--- src/rtl/stream_arb_pkg.sv ---
`default_nettype none
// ============================================================================
// Module   : stream_arb_pkg
// Purpose  : Shared arbitration-mode constants for the stream arbiter mux.
// Revision : 1.0 - initial release
// ============================================================================
package stream_arb_pkg;

  // Arbitration modes selectable through the p_mode parameter
  localparam int ARB_FIXED = 0;  // lowest channel index always wins
  localparam int ARB_RR    = 1;  // search starts just past the last winner

endpackage : stream_arb_pkg
`default_nettype wire

--- src/rtl/rr_pick.sv ---
`default_nettype none
// ============================================================================
// Module   : rr_pick
// Purpose  : Combinational rotating priority picker. Rotates the request
//            vector so that channel ptr sits at bit 0, isolates the lowest
//            set bit, then rotates the one-hot grant back into place.
//            Built from bitwise/arithmetic operators only, so an unknown
//            request bit yields an unknown grant rather than a guess.
// Revision : 1.0 - initial release
// ============================================================================
module rr_pick #(
  parameter int p_nchan = 4
) (
  input  logic [p_nchan-1:0]         req,
  input  logic [$clog2(p_nchan)-1:0] ptr,
  output logic [p_nchan-1:0]         grant,
  output logic [$clog2(p_nchan)-1:0] idx
);

  localparam int                   c_iw  = $clog2(p_nchan);
  localparam logic [c_iw:0]        c_n   = (c_iw+1)'(p_nchan);
  localparam logic [p_nchan-1:0]   c_one = p_nchan'(1);
  localparam logic [c_iw-1:0]      c_top = c_iw'(p_nchan-1);

  // Doubled vectors let a variable part-select act as a rotate; the one
  // bit a rotate can never reach is left off so nothing dangles.
  logic [2*p_nchan-2:0] w_req_dbl;
  logic [2*p_nchan-2:0] w_gnt_dbl;
  logic [p_nchan-1:0]   w_req_rot;
  logic [p_nchan-1:0]   w_gnt_rot;
  logic [c_iw-1:0]      w_rot_idx;
  logic [c_iw:0]        w_sum;

  // Rotate right by ptr: w_req_rot[j] = req[(j+ptr) mod p_nchan]
  assign w_req_dbl = {req[p_nchan-2:0], req};
  assign w_req_rot = w_req_dbl[ptr +: p_nchan];

  // Lowest set bit of the rotated request (x & -x)
  assign w_gnt_rot = w_req_rot & (~w_req_rot + c_one);

  // Rotate left by ptr: grant[i] = w_gnt_rot[(i-ptr) mod p_nchan]
  assign w_gnt_dbl = {w_gnt_rot, w_gnt_rot[p_nchan-1:1]};
  assign grant     = w_gnt_dbl[(c_top - ptr) +: p_nchan];

  // One-hot to binary of the rotated grant, OR-reduced per index
  always_comb begin
    w_rot_idx = '0;
    for (int j = 0; j < p_nchan; j++) begin
      w_rot_idx = w_rot_idx | ({c_iw{w_gnt_rot[j]}} & c_iw'(j));
    end
  end

  // Undo the rotation on the index: (rot_idx + ptr) mod p_nchan
  assign w_sum = {1'b0, w_rot_idx} + {1'b0, ptr};
  assign idx   = (w_sum >= c_n) ? c_iw'(w_sum - c_n) : c_iw'(w_sum);

endmodule : rr_pick
`default_nettype wire

--- src/rtl/stream_arb_mux.sv ---
`default_nettype none
// ============================================================================
// Module   : stream_arb_mux
// Purpose  : N-way val/rdy stream multiplexer. Grants one valid producer per
//            cycle (fixed or round-robin priority) and holds the winner's
//            message in a one-entry pipe-through output register.
// Revision : 1.0 - initial release
// ============================================================================
module stream_arb_mux
  import stream_arb_pkg::*;
#(
  parameter int p_nchan = 4,
  parameter int p_nbits = 8,
  parameter int p_mode  = ARB_RR
) (
  input  logic                         clk,
  input  logic                         rst,
  input  logic [p_nchan-1:0]           in_val,
  output logic [p_nchan-1:0]           in_rdy,
  input  logic [p_nchan*p_nbits-1:0]   in_msg,
  output logic                         out_val,
  input  logic                         out_rdy,
  output logic [p_nbits-1:0]           out_msg,
  output logic [$clog2(p_nchan)-1:0]   out_sel
);

  localparam int c_iw = $clog2(p_nchan);

  logic [p_nchan-1:0] w_grant;
  logic [c_iw-1:0]    w_idx;
  logic [p_nbits-1:0] w_msg;
  logic               w_can_acc;
  logic               w_in_xfer;
  logic               w_out_xfer;

  logic [c_iw-1:0]    r_ptr;
  logic               r_val;
  logic [p_nbits-1:0] r_msg;
  logic [c_iw-1:0]    r_sel;

  rr_pick #(
    .p_nchan (p_nchan)
  ) u_pick (
    .req   (in_val),
    .ptr   (r_ptr),
    .grant (w_grant),
    .idx   (w_idx)
  );

  // The register can take a new message when empty or being drained now.
  // in_rdy is gated by rst so producers see no ready while in reset.
  assign w_can_acc  = ~r_val | out_rdy;
  assign in_rdy     = w_grant & {p_nchan{w_can_acc & ~rst}};
  assign w_in_xfer  = |(in_val & in_rdy);
  assign w_out_xfer = r_val & out_rdy;
  assign w_msg      = in_msg[w_idx*p_nbits +: p_nbits];

  // Output register: fill on a channel transfer, else empty on a drain.
  // Written with logic operators / ternaries so unknown handshakes stay X.
  always_ff @(posedge clk or posedge rst) begin
    if (rst) begin
      r_val <= 1'b0;
      r_msg <= '0;
      r_sel <= '0;
    end else begin
      r_val <= w_in_xfer | (r_val & ~w_out_xfer);
      r_msg <= w_in_xfer ? w_msg : r_msg;
      r_sel <= w_in_xfer ? w_idx : r_sel;
    end
  end

  generate
    if (p_mode == ARB_RR) begin : g_rr
      logic [c_iw-1:0] w_ptr_next;

      assign w_ptr_next = (w_idx == c_iw'(p_nchan-1)) ? '0 : w_idx + c_iw'(1);

      // Priority pointer moves to the channel after each winner
      always_ff @(posedge clk or posedge rst) begin
        if (rst) begin
          r_ptr <= '0;
        end else begin
          r_ptr <= w_in_xfer ? w_ptr_next : r_ptr;
        end
      end
    end else begin : g_fixed
      // Fixed priority: search always starts at channel 0
      always_ff @(posedge clk or posedge rst) begin
        if (rst) begin
          r_ptr <= '0;
        end else begin
          r_ptr <= '0;
        end
      end
    end
  endgenerate

  assign out_val = r_val;
  assign out_msg = r_msg;
  assign out_sel = r_sel;

endmodule : stream_arb_mux
`default_nettype wire

--- config.mk ---
export PLATFORM = ihp-sg13g2
export DESIGN_NAME = stream_arb_mux
export DESIGN_NICKNAME = d
export VERILOG_FILES = /design/src/rtl/stream_arb_pkg.sv /design/src/rtl/rr_pick.sv /design/src/rtl/stream_arb_mux.sv
export SDC_FILE = /design/constraint.sdc
export NUM_CORES = 1
export LEC_CHECK = 0
export BUFFER_PORTS_ARGS = -buffer_cell sg13g2_buf_2
export CAP_MARGIN = 20
export CORE_MARGIN = 22
export CORE_UTILIZATION = 45
export CTS_BUF_LIST = sg13g2_buf_16
export DETAILED_ROUTE_END_ITERATION = 8
export PLACE_DENSITY = 0.81
export SYNTH_ARGS = -nofsm -noshare
export SYNTH_HDL_FRONTEND = slang
export SYNTH_SLANG_ARGS = --single-unit
--- constraint.sdc ---
create_clock -name clk -period 1.2 [get_ports clk]
set_clock_uncertainty 0.15 [all_clocks]
set_input_delay 0.24 -clock clk [delete_from_list [all_inputs] [get_ports clk]]
set_output_delay 0.24 -clock clk [all_outputs]
set_load 0.05 [all_outputs]
; ---- Yosys cells after proc, flatten, opt, wreduce, memory -nomap -nowiden
; Index checks and enable logic that the tools add are counted.
[word_totals]
reg_bits = 13
in_bits = 39
out_inout_bits = 15
elab_cells = 31
[classes]
add_sub_neg = 5
magnitude_cmp = 1
n_eq_ne = 1
n_shift = 3
n_mux = 2
n_bitwise = 14
n_reduce_logical = 1
[op_table]
columns = op, n
row1 = 32-bit by 6-bit indexed part select with 8-bit output, 1
row2 = 7-bit by 3-bit indexed part select with 4-bit output, 2
row3 = 4-bit AND, 3
row4 = 4-bit by 1-bit adder with 4-bit output (second input constant), 1
row5 = 2-bit two-way mux, 2
row6 = 4-bit NOT, 1
row7 = 4-bit OR reduction, 1
row8 = 2-bit by 2-bit adder with 3-bit output, 1
row9 = 1-bit AND, 3
row10 = 3-bit >= comparator (second input constant), 1
row11 = 1-bit NOT, 3
row12 = 2-bit by 1-bit adder with 2-bit output (second input constant), 1
row13 = 2-bit == test (second input constant), 1
row14 = 1-bit bitwise OR, 2
row15 = 1-bit by 2-bit bitwise OR with 2-bit output, 1
row16 = 2-bit bitwise OR, 1
row17 = 2-bit by 1-bit subtractor with 2-bit output (second input constant), 1
row18 = 2-bit subtractor (first input constant), 1

; ---- Depth between registers and ports, before layout
; Gate-level depths: netlist of run 1.
[depth]
word_depth = 11
depth_mapped = 7
mapped_depth_nobuf = 5

; ---- Cells and area by module
; Synthesis of run 1 repeated with hierarchy kept, for this count alone.
[unflattened]
hier_cells = 86
area_unflattened_um2 = 1703.6
[modules_own_cells]
columns = mod, instances, cells_each, area_per_inst_um2, seq_area_each_um2
row1 = stream_arb_mux, 1, 51, 1377.1, 636.9
row2 = rr_pick, 1, 35, 326.6, 0.0

; ---- Least setup slack after synthesis of run 1
; Ideal clock, no wire load.
[synth_timing]
kind = input-to-output
from = in in_val[2]
to = out in_rdy[1]
arrival_ns = 0.938
required_ns = 0.810
slack_ns = -0.128
stages = 6
n_path_buf = 1
path_cell_list = buf_4 -> nand2b_1 -> nand2b_1 -> nand2_1 -> nand4_1 -> inv_1
[synth_between]
elab_chain_cells = 6
[synth_rtl]
columns = item, line
row1 = "start, declared", stream_arb_mux.sv:18  ; input logic [p_nchan-1:0] in_val,
row2 = 7-bit by 3-bit indexed part select with 4-bit output *, rr_pick.sv:36  ; assign w_req_rot = w_req_dbl[ptr +: p_nchan];
row3 = 4-bit NOT, rr_pick.sv:39  ; assign w_gnt_rot = w_req_rot & (~w_req_rot + c_one);
row4 = 4-bit by 1-bit adder with 4-bit output, rr_pick.sv:39
row5 = 4-bit AND *, rr_pick.sv:39
row6 = 7-bit by 3-bit indexed part select with 4-bit output *, rr_pick.sv:43  ; assign grant = w_gnt_dbl[(c_top - ptr) +: p_nchan];
row7 = 4-bit AND *, stream_arb_mux.sv:53  ; assign in_rdy = w_grant & {p_nchan{w_can_acc & ~rst}};
row8 = "end, declared", stream_arb_mux.sv:19  ; output logic [p_nchan-1:0] in_rdy,
; Every way passes the cells marked *; elsewhere a longest branch is shown, timed or not.

; ---- Worst setup path after layout of run 1
[layout_timing]
from = reg r_ptr[0]
to = out in_rdy[1]
[layout_between]
elab_chain_cells = 6
elab_cells_between_ends = 7
cone_classes = add/sub: 2 / shift: 2 / bitwise: 3
[layout_rtl]
columns = item, line
row1 = "start, declared", stream_arb_mux.sv:36  ; logic [c_iw-1:0] r_ptr;
row2 = "start signal, assigned", stream_arb_mux.sv:83  ; r_ptr <= w_in_xfer ? w_ptr_next : r_ptr;
row3 = 7-bit by 3-bit indexed part select with 4-bit output, rr_pick.sv:36
row4 = 4-bit NOT, rr_pick.sv:39
row5 = 4-bit by 1-bit adder with 4-bit output, rr_pick.sv:39
row6 = 4-bit AND, rr_pick.sv:39
row7 = 7-bit by 3-bit indexed part select with 4-bit output *, rr_pick.sv:43
row8 = 4-bit AND *, stream_arb_mux.sv:53
; Marked as above.

==> results of run 1 <==
==> power breakdown <==
group / switching [mW] / internal [mW] / total [mW]
logic: 0.670 / 0.555 / 1.22
registers: 0.0694 / 0.798 / 0.867
clock network: 0.121 / 0.366 / 0.487
==> metrics by stage <==
step / hold slack [ns] / setup WS [ns] / instance area [sq um] / util (%) / TNS [ns]
final: 0.149 / -0.180 / 3470 / 74.2 / -1.51
after global routing: 0.185 / -0.249 / 3470 / 74.2 / -2.47
after CTS: 0.151 / -0.0868 / 3310 / 70.9 / -0.594
after detailed placement: 0.144 / -0.226 / 2880 / 61.8 / -2.32
after global placement: 0.142 / -0.224 / 2880 / 61.8 / -2.18
after floorplan: 0.216 / -0.0291 / 2190 / - / -0.0291
==> kinds of logic after synthesis <==
| family | count (synthesis) |
|---|---|
| AOI/OAI and AO/OA | 43 |
| buffers and inverters | 38 |
| and+or+nand+nor | 70 |
| DFF | 13 |
==> cell usage in the layout, fill, tap and decap left out, drive strengths merged <==
cell    instances
dfrbpq         13
buf           111
a21o            1
inv            25
a221oi         16
nand4           3
and2            1
a21oi           3
nand3           4
and3            2
nor3           10
nand2b          9
a22oi           2
nand2           3
nor2b          14
o21ai          21
nor2            5
or2             2
nor4            9
or3             8
==> path summary, 6_finish.rpt <==
| kind | startpoint | end | slack [ns] | depth (start not counted) |
|---|---|---|---|---|
| min in group asynchronous | rst | out_val$_DFF_PP0_ | 0.37 | 3 |
| hold / removal | out_sel[0]$_DFFE_PP0P_ | out_sel[0]$_DFFE_PP0P_ | 0.15 | 2 |
| hold reg to reg | out_sel[0]$_DFFE_PP0P_ | out_sel[0]$_DFFE_PP0P_ | 0.15 | 2 |
| setup reg to reg | r_ptr[1]$_DFFE_PP0P_ | out_msg[3]$_DFFE_PP0P_ | -0.14 | 7 |
| max in group asynchronous | rst | out_msg[7]$_DFFE_PP0P_ | 0.36 | 4 |
| setup / recovery | r_ptr[0]$_DFFE_PP0P_ | in_rdy[1] | -0.18 | 6 |
==> critical path: cells and delay by family (launching register included) <==
family                 cells  cell delay, ns
flip-flops                 1            0.24
AND/OR/NAND/NOR            4            0.45
buffers and inverters      2            0.18
==> state kept, by name, indices dropped and copies added, names as in the netlist <==
name and count:
out_sel 2, r_ptr 2, out_val 1, out_msg 8
==> cell type report <==
type	instances	area share, %
sequential	13	18.5
clock inverter	1	0.157
inverter	24	4.08
timing repair buffer	108	36.1
multi-input combinational	113	37.2
clock buffer	3	3.92
==> per-layer routing <==
| metal | track usage (%) | part of all wire (%) | up-vias |
|---|---|---|---|
| Metal1 | - | - | 790 |
| Metal2 | 19.8 | 57 | 736 |
| Metal3 | 8.97 | 38 | 61 |
| Metal4 | 0 | 4.7 | 0 |
| Metal5 | 0 | 0 | - |
==> timing repair <==
item | 4_1_cts | 5_1_grt
resized for setup | 26 | 20
endpoints found under the setup margin | 12 | 16
setup buffers | 13 | 9
pin swaps | 26 | 20
==> results.yml, run 1 <==
worst_setup_path:
  path_max_fanout: 8
  worstPathRequired_ns: 0.81
  max_stage_delay_ns: 0.24
  timing.critical_path.arrival_ns: 0.99
  worst_setup_path_end_kind: "primary output"
  crit_path_kind: "reg2out"
  cp_cell_sequence: "nand2b_1 -> nand2b_1 -> nand2_1 -> nand4_1 -> inv_2 -> buf_8"
  timing.critical_path.mode_cell: "sg13g2_nand2b_1"
  critPathLaunchType: "flip-flop"
  slowest_stage_cell_cp: "sg13g2_dfrbpq_2"
timing:
  timing.final.crit_share_pct: 115
  report.final.setup_viol: 14
  slew_at_the_pin_closest_to_its_max_slew_limit_ns: 0.202
  final_period_minus_worst_setup_slack_ns: 1.38
  timing_max_transition_violations_final: 0
  setup_slack_ns: -0.180
  rsz0062_at_grt: "yes"
  max_freq_mhz: 725
  drv_fanout: 0
  finalHoldViolCount: 0
  slew_headroom_pct: 91.9
place:
  port_buffers: 53
  number_of_instances_in_the_placed_design: 243
  finalWeightedCongestion: 0.530
  hpwl_microns: 4630
global_routing:
  wire_length_of_the_first_global_routing_pass_microns: 9580
  initial_antenna_violation_count: 0
  pin_count_of_the_biggest_net_entering_global_routing: 9
  grt_pass1_vias: 1500
  grt-ovfl-total: 0
  grtUsageTotal_pct: 6.82
status:
  status: "finished, violations left"
  failed_checks: "negative setup slack"
clock_tree:
  ctsRootBufferMaster: "sg13g2_buf_16"
  cts-buffers-inserted: 3
  cts_buffer_depth: 2
  cts_tree: "done"
  clk-insertion-delay-late_ns: 0.12
  cts-hold-fix-buffers: 0
  htreeDepth: 1
  number_of_clock_sinks: 13
  clk_pin_slew_ns: 0.02
die:
  core_region_area_sq_mm: 0.00467
  chip_width_microns: 113
  n_tap_cell: 0
  top_level_ports: 54
  die_height_microns: 113
  rows: 18
  initial_core_util_pct: 45.7
  die-area_sq_mm: 0.0127
drt:
  dr.pass1.iters: 4
  via_per_inst: 6.06
  detail_route.wirelength.metal2_microns: 3770
  drt_first_iter_violations: 82
  metal4_length_microns: 313
  metal3RoutedLength_microns: 2540
  totalWireLength_microns: 6620
  detail_route.drc_violations: 0
  route.antenna.remaining_nets: 0
  detailroute.via_count: 1587
  route.detailed.wl_per_inst_microns: 25.3
finish:
  layoutNonFillerInstCount: 262
  area_occupied_by_multi_input_gates_sq_mm: 0.00129
  final_layout_size_suffix_gt1_share_pct: 40.8
  diodes: 0
  layout.nets: 302
  n_fill_cell: 209
  register_area_sq_um: 642
  synthToLayoutAreaGrowth_pct: 62.5
synthesis:
  synthXorXnorAreaFrac_pct: 0
  postSynthAreaPerCell_sq_um: 13.0
  yosysWarningCount: 1
  yosys.cell_count.top_type: "sg13g2_inv_1"
  synth_seq_cells: 13
  postSynthCellCount: 164
  register_area_share_after_synthesis_pct: 29.8
  synth.cell_area_sq_mm: 0.00213
  post-synth-top-area-fraction_pct: 29.8
  synth-compound-area-share_pct: 22.7
  dominant_combinational_cell_family_by_area_after_synthesis: "simple AND/OR/NAND/NOR gates"
  synth_simple_gate_area_share_pct: 33.2
  synthFlopType: "sg13g2_dfrbpq_1"
  synthDistinctLibCells: 29
  post-synth-top-area-cell: "sg13g2_dfrbpq_1"
  synth.area.top_cells: "sg13g2_dfrbpq_1, sg13g2_a221oi_1, sg13g2_o21ai_1"
  yosys-mux-area-fraction_pct: 0
  synth_top_cells_by_count: "sg13g2_inv_1, sg13g2_o21ai_1, sg13g2_a221oi_1, sg13g2_dfrbpq_1, sg13g2_nor2b_1"
  synth_fp_nets: 203
flow_run:
  maxCapViolCount: 0
pwr:
  vdd.ir_drop.worst_uv: 3940
  power_total_mw: 2.58
  total_power_density_per_cell_area_mw_per_mm2: 744
  cellLeakagePower_nw: 110
hold_path:
  worstHoldPathType: "reg2reg"
(Power assumes the default switching activity.)
==> run 2: changes to the inputs <==
--- a/config.mk
+++ b/config.mk
@@ -12,6 +12,7 @@
 export CTS_BUF_LIST = sg13g2_buf_16
 export DETAILED_ROUTE_END_ITERATION = 8
 export PLACE_DENSITY = 0.81
+export RECOVER_POWER = 50
 export SYNTH_ARGS = -nofsm -noshare
 export SYNTH_HDL_FRONTEND = slang
 export SYNTH_SLANG_ARGS = --single-unit
==> results.yml, run 2 (synthesis results as in run 1) <==
status:
  status: "finished, violations left"
  failed_checks: "negative setup slack"
place:
  port_buffers: 53
  number_of_instances_in_the_placed_design: 243
  hpwl_microns: 4630
  finalWeightedCongestion: 0.530
  cell_area_after_placement_sq_mm: 0.00288
drt:
  detailroute.via_count: 1568
  totalWireLength_microns: 6580
  drt_first_iter_violations: 91
  detail_route.drc_violations: 0
  route.antenna.remaining_nets: 0
  route.detailed.wl_per_inst_microns: 25.1
  dr.pass1.iters: 4
  via_per_inst: 5.98
hold_path:
  worstHoldPathType: "reg2reg"
die:
  initial_core_util_pct: 45.7
  core_region_area_sq_mm: 0.00467
  rows: 18
  die-area_sq_mm: 0.0127
  n_tap_cell: 0
  die_height_microns: 113
  top_level_ports: 54
  chip_width_microns: 113
timing:
  final_period_minus_worst_setup_slack_ns: 1.39
  final.hold.worst_slack_ns: 0.148
  finalHoldViolCount: 0
  slew_at_the_pin_closest_to_its_max_slew_limit_ns: 0.225
  rsz0062_at_grt: "yes"
  timing_max_transition_violations_final: 0
  slew_headroom_pct: 91.0
  max_freq_mhz: 722
  setup_slack_ns: -0.186
  timing.final.crit_share_pct: 115
  report.final.setup_viol: 14
  drv_fanout: 0
global_routing:
  use_metal2_pct: 19.8
  grt_use_metal3_pct: 8.97
  grt-ovfl-total: 0
  grtUsageTotal_pct: 6.82
  initial_antenna_violation_count: 0
  grt_pass1_vias: 1500
  wire_length_of_the_first_global_routing_pass_microns: 9580
  layer_with_the_highest_usage: "Metal2"
  pin_count_of_the_biggest_net_entering_global_routing: 9
  metal4_usage_pct: 0
pwr:
  total_power_density_per_cell_area_mw_per_mm2: 740
  cellLeakagePower_nw: 109
  vdd.ir_drop.worst_uv: 3930
  power_total_mw: 2.55
finish:
  mostFrequentLayoutCell: "sg13g2_buf_2"
  diodes: 0
  layout.nets: 302
  most-common-layout-cells: "sg13g2_buf_2, sg13g2_buf_1, sg13g2_inv_1, sg13g2_o21ai_1, sg13g2_buf_8"
  final_core_util_pct: 73.9
  synthToLayoutAreaGrowth_pct: 61.6
  final_layout_size_suffix_gt1_share_pct: 37.0
  post-route-cell-area_sq_mm: 0.00345
  largest_register_ffs: 8
  n_fill_cell: 218
  layoutNonFillerInstCount: 262
clock_tree:
  clk-insertion-delay-late_ns: 0.12
  cts_tree: "done"
  ctsRootBufferMaster: "sg13g2_buf_16"
  cts_buffer_depth: 2
  number_of_clock_sinks: 13
  htreeDepth: 1
  cts-buffers-inserted: 3
  clk_pin_slew_ns: 0.02
worst_setup_path:
  critPathLaunchType: "flip-flop"
  worstPathRequired_ns: 0.81
  path_max_fanout: 8
  crit_path_kind: "reg2out"
  timing.critical_path.arrival_ns: 1.00
  worst_setup_path_end_kind: "primary output"
flow_run:
  maxCapViolCount: 0
==> run 2: cell count changes in the layout (fill, tap and decap cells not counted) <==
| cell | previous run | this run |
|---|---|---|
| sg13g2_buf_2 | 53 | 43 |
| sg13g2_buf_1 | 30 | 40 |
==> run 2: stage by stage <==
stage	setup TNS, ns	setup slack, ns
after floorplan	-0.0291	-0.0291
after global placement	-2.18	-0.224
after detailed placement	-2.32	-0.226
after CTS	-0.594	-0.0868
after global routing	-2.47	-0.249
final	-1.54	-0.186
==> run 2: per-layer routing <==
layer	up-vias	wire, microns
Metal1	790	-
Metal2	710	3790
Metal3	68	2490
Metal4	0	300
Metal5	-	0
==> run 2: worst max-delay path, stage by stage (launching register included) <==
cell and delay, ns:
sg13g2_dfrbpq_2 0.23, sg13g2_nand2b_1 0.12, sg13g2_nand2b_1 0.08, sg13g2_nand2_1 0.05
sg13g2_nand4_1 0.21, sg13g2_inv_2 0.08, sg13g2_buf_8 0.10
==> run 2: final cells by class <==
class | instances | area (sq um) | area share, %
multi-input combinational | 113 | 1290 | 37.4
timing repair buffer | 108 | 1230 | 35.8
sequential | 13 | 642 | 18.6
inverter | 24 | 142 | 4.10
clock buffer | 3 | 136 | 3.95
clock inverter | 1 | 5.44 | 0.158
==> run 2: path summary, 6_finish.rpt <==
path / to / depth (start not counted) / start / slack (ns)
hold / removal: out_sel[0]$_DFFE_PP0P_ / 2 / out_sel[0]$_DFFE_PP0P_ / 0.15
min in group asynchronous: out_val$_DFF_PP0_ / 3 / rst / 0.39
setup reg to reg: out_msg[3]$_DFFE_PP0P_ / 7 / r_ptr[1]$_DFFE_PP0P_ / -0.14
setup / recovery: in_rdy[1] / 6 / r_ptr[0]$_DFFE_PP0P_ / -0.19
max in group asynchronous: out_msg[7]$_DFFE_PP0P_ / 4 / rst / 0.33
hold reg to reg: out_sel[0]$_DFFE_PP0P_ / 2 / out_sel[0]$_DFFE_PP0P_ / 0.15
==> run 2: repair_timing <==
item,in CTS,in global routing
setup buffers,13,9
endpoints found under the setup margin,12,16
hold buffers,0,0
gates resized for setup,26,20
pin swaps,26,20
==> run 2: power breakdown <==
| part | switching [mW] | internal (mW) | total [mW] |
|---|---|---|---|
| logic | 0.669 | 0.531 | 1.20 |
| registers | 0.0666 | 0.798 | 0.864 |
| clock network | 0.121 | 0.366 | 0.487 |
==> run 3: changes to the inputs <==
==> constraint.sdc (replaced) <==
create_clock -name clk -period 1.2 [get_ports clk]
set_clock_uncertainty 0.15 [all_clocks]
set_input_delay 0.12 -clock clk [delete_from_list [all_inputs] [get_ports clk]]
set_output_delay 0.12 -clock clk [all_outputs]
set_load 0.05 [all_outputs]
==> results.yml, run 3 (synthesis results as in run 1) <==
pwr:
  cellLeakagePower_nw: 116
  power_total_mw: 2.45
  vdd.ir_drop.worst_uv: 5350
  total_power_density_per_cell_area_mw_per_mm2: 762
finish:
  diodes: 0
  final_layout_size_suffix_gt1_share_pct: 36.5
  largest_register_ffs: 8
  post-route-cell-area_sq_mm: 0.00321
  most-common-layout-cells: "sg13g2_buf_2, sg13g2_buf_1, sg13g2_inv_1"
  n_fill_cell: 243
  mostFrequentLayoutCell: "sg13g2_buf_2"
  layout.nets: 295
  layoutNonFillerInstCount: 255
  synthToLayoutAreaGrowth_pct: 50.4
die:
  chip_width_microns: 113
  core_region_area_sq_mm: 0.00467
  die-area_sq_mm: 0.0127
  initial_core_util_pct: 45.7
  n_tap_cell: 0
  top_level_ports: 54
  die_height_microns: 113
  rows: 18
global_routing:
  grt_use_metal3_pct: 9.48
  layer_with_the_highest_usage: "Metal2"
  grt-ovfl-total: 0
  pin_count_of_the_biggest_net_entering_global_routing: 9
  grt_pass1_vias: 1476
  grtUsageTotal_pct: 6.46
  use_metal2_pct: 17.4
  initial_antenna_violation_count: 0
  metal4_usage_pct: 0
  wire_length_of_the_first_global_routing_pass_microns: 9050
timing:
  final_period_minus_worst_setup_slack_ns: 1.26
  timing.final.crit_share_pct: 105
  finalHoldViolCount: 0
  drv_fanout: 0
  slew_headroom_pct: 91.3
  rsz0062_at_grt: "yes"
  max_freq_mhz: 791
  timing_max_transition_violations_final: 0
  finalSetupTns_ns: -0.383
  slew_at_the_pin_closest_to_its_max_slew_limit_ns: 0.218
  setup_slack_ns: -0.0639
  report.final.setup_viol: 13
  final.hold.worst_slack_ns: 0.152
worst_setup_path:
  launch_instance_of_the_worst_register_to_register_path: "r_ptr[0]$_DFFE_PP0P_"
  reg2regPathDepth: 6
  critPathTopFamily: "simple AND/OR/NAND/NOR gates"
  critPathBufInv: 1
  worstPathRequired_ns: 1.05
  worst-r2r-setup-slack_ns: -0.06
  path_max_fanout: 6
  slowest_stage_cell_cp: "sg13g2_dfrbpq_2"
  worstSetupStartpoint: "r_ptr[0]$_DFFE_PP0P_"
  cp_cell_sequence: "nand2b_1 -> o21ai_1 -> nand4_1 -> buf_4 -> a221oi_1 -> or3_1"
  max_stage_delay_ns: 0.22
  crit_path_kind: "reg2reg"
  critPathLaunchType: "flip-flop"
  timing.critical_path.arrival_ns: 1.12
  r2r-end: "out_msg[6]$_DFFE_PP0P_"
  worst_setup_path_end_kind: "flip-flop"
drt:
  drt_first_iter_violations: 116
  detail_route.drc_violations: 0
  detailroute.via_count: 1440
  dr.pass1.iters: 4
  via_per_inst: 5.65
  route.detailed.wl_per_inst_microns: 23.2
  totalWireLength_microns: 5920
  route.antenna.remaining_nets: 0
hold_path:
  min_path_cells: 2
  hold-path-endpoint: "out_sel[0]$_DFFE_PP0P_"
  hold_path.startpoint: "out_sel[0]$_DFFE_PP0P_"
  worstHoldPathType: "reg2reg"
place:
  number_of_instances_in_the_placed_design: 246
  finalWeightedCongestion: 0.532
  cell_area_after_placement_sq_mm: 0.00289
  port_buffers: 53
  hpwl_microns: 4810
clock_tree:
  htreeDepth: 1
  cts_buffer_depth: 2
  number_of_clock_sinks: 13
  cts-hold-fix-buffers: 0
  clk_pin_slew_ns: 0.02
  cts-buffers-inserted: 3
  cts_tree: "done"
  clk-insertion-delay-late_ns: 0.12
  ctsRootBufferMaster: "sg13g2_buf_16"
status:
  failed_checks: "negative setup slack"
  status: "finished, violations left"
flow_run:
  maxCapViolCount: 0
-- run 3: cell type report --
cell class,instances,area [sq um],area share [%]
multi-input cells,113,1270,39.6
repair buffers,101,1020,31.9
flip-flops and latches,13,642,20.0
clock buffers,3,136,4.24
inverters,24,132,4.13
clock inverters,1,5.44,0.170
-- run 3: worst max-delay path by stage --
stage / endpoint / slack, ns / cells past startpoint
after global placement: out_msg[0]$_DFFE_PP0P_ / -0.05 / 8
after global routing: in_rdy[1] / -0.13 / 7
final: out_msg[6]$_DFFE_PP0P_ / -0.06 / 6
after detailed placement: out_msg[5]$_DFFE_PP0P_ / -0.09 / 8
after floorplan: in_rdy[2] / 0.02 / 7
after CTS: out_msg[0]$_DFFE_PP0P_ / -0.04 / 6
-- run 3: tightest hold or removal path: stages, from the launching register on --
cell,delay (ns)
sg13g2_dfrbpq_1,0.17
sg13g2_inv_1,0.04
sg13g2_o21ai_1,0.06
-- run 3: power by group --
group	internal (mW)	switching [mW]
Sequential	0.798	0.0654
Clock	0.366	0.125
Combinational	0.470	0.622
Total	1.63	0.812
-- run 3: timing repair --
item,CTS,global route
endpoints found under the setup margin,13,15
setup buffers,4,2
pin swaps,4,14
resized for setup,11,13
-- run 3: layer usage --
metal,wire (microns),vias up
Metal1,-,776
Metal2,3320,634
Metal3,2490,30
Metal4,107,0
Metal5,0,-
-- run 3: stage by stage --
stage | util (%) | worst slack (ns)
finish | 68.7 | -0.0639
global route | 68.7 | -0.128
CTS | 66.8 | -0.0443
detailed placement | 61.9 | -0.0938
global placement | 61.9 | -0.0541
floorplan | - | 0.0239
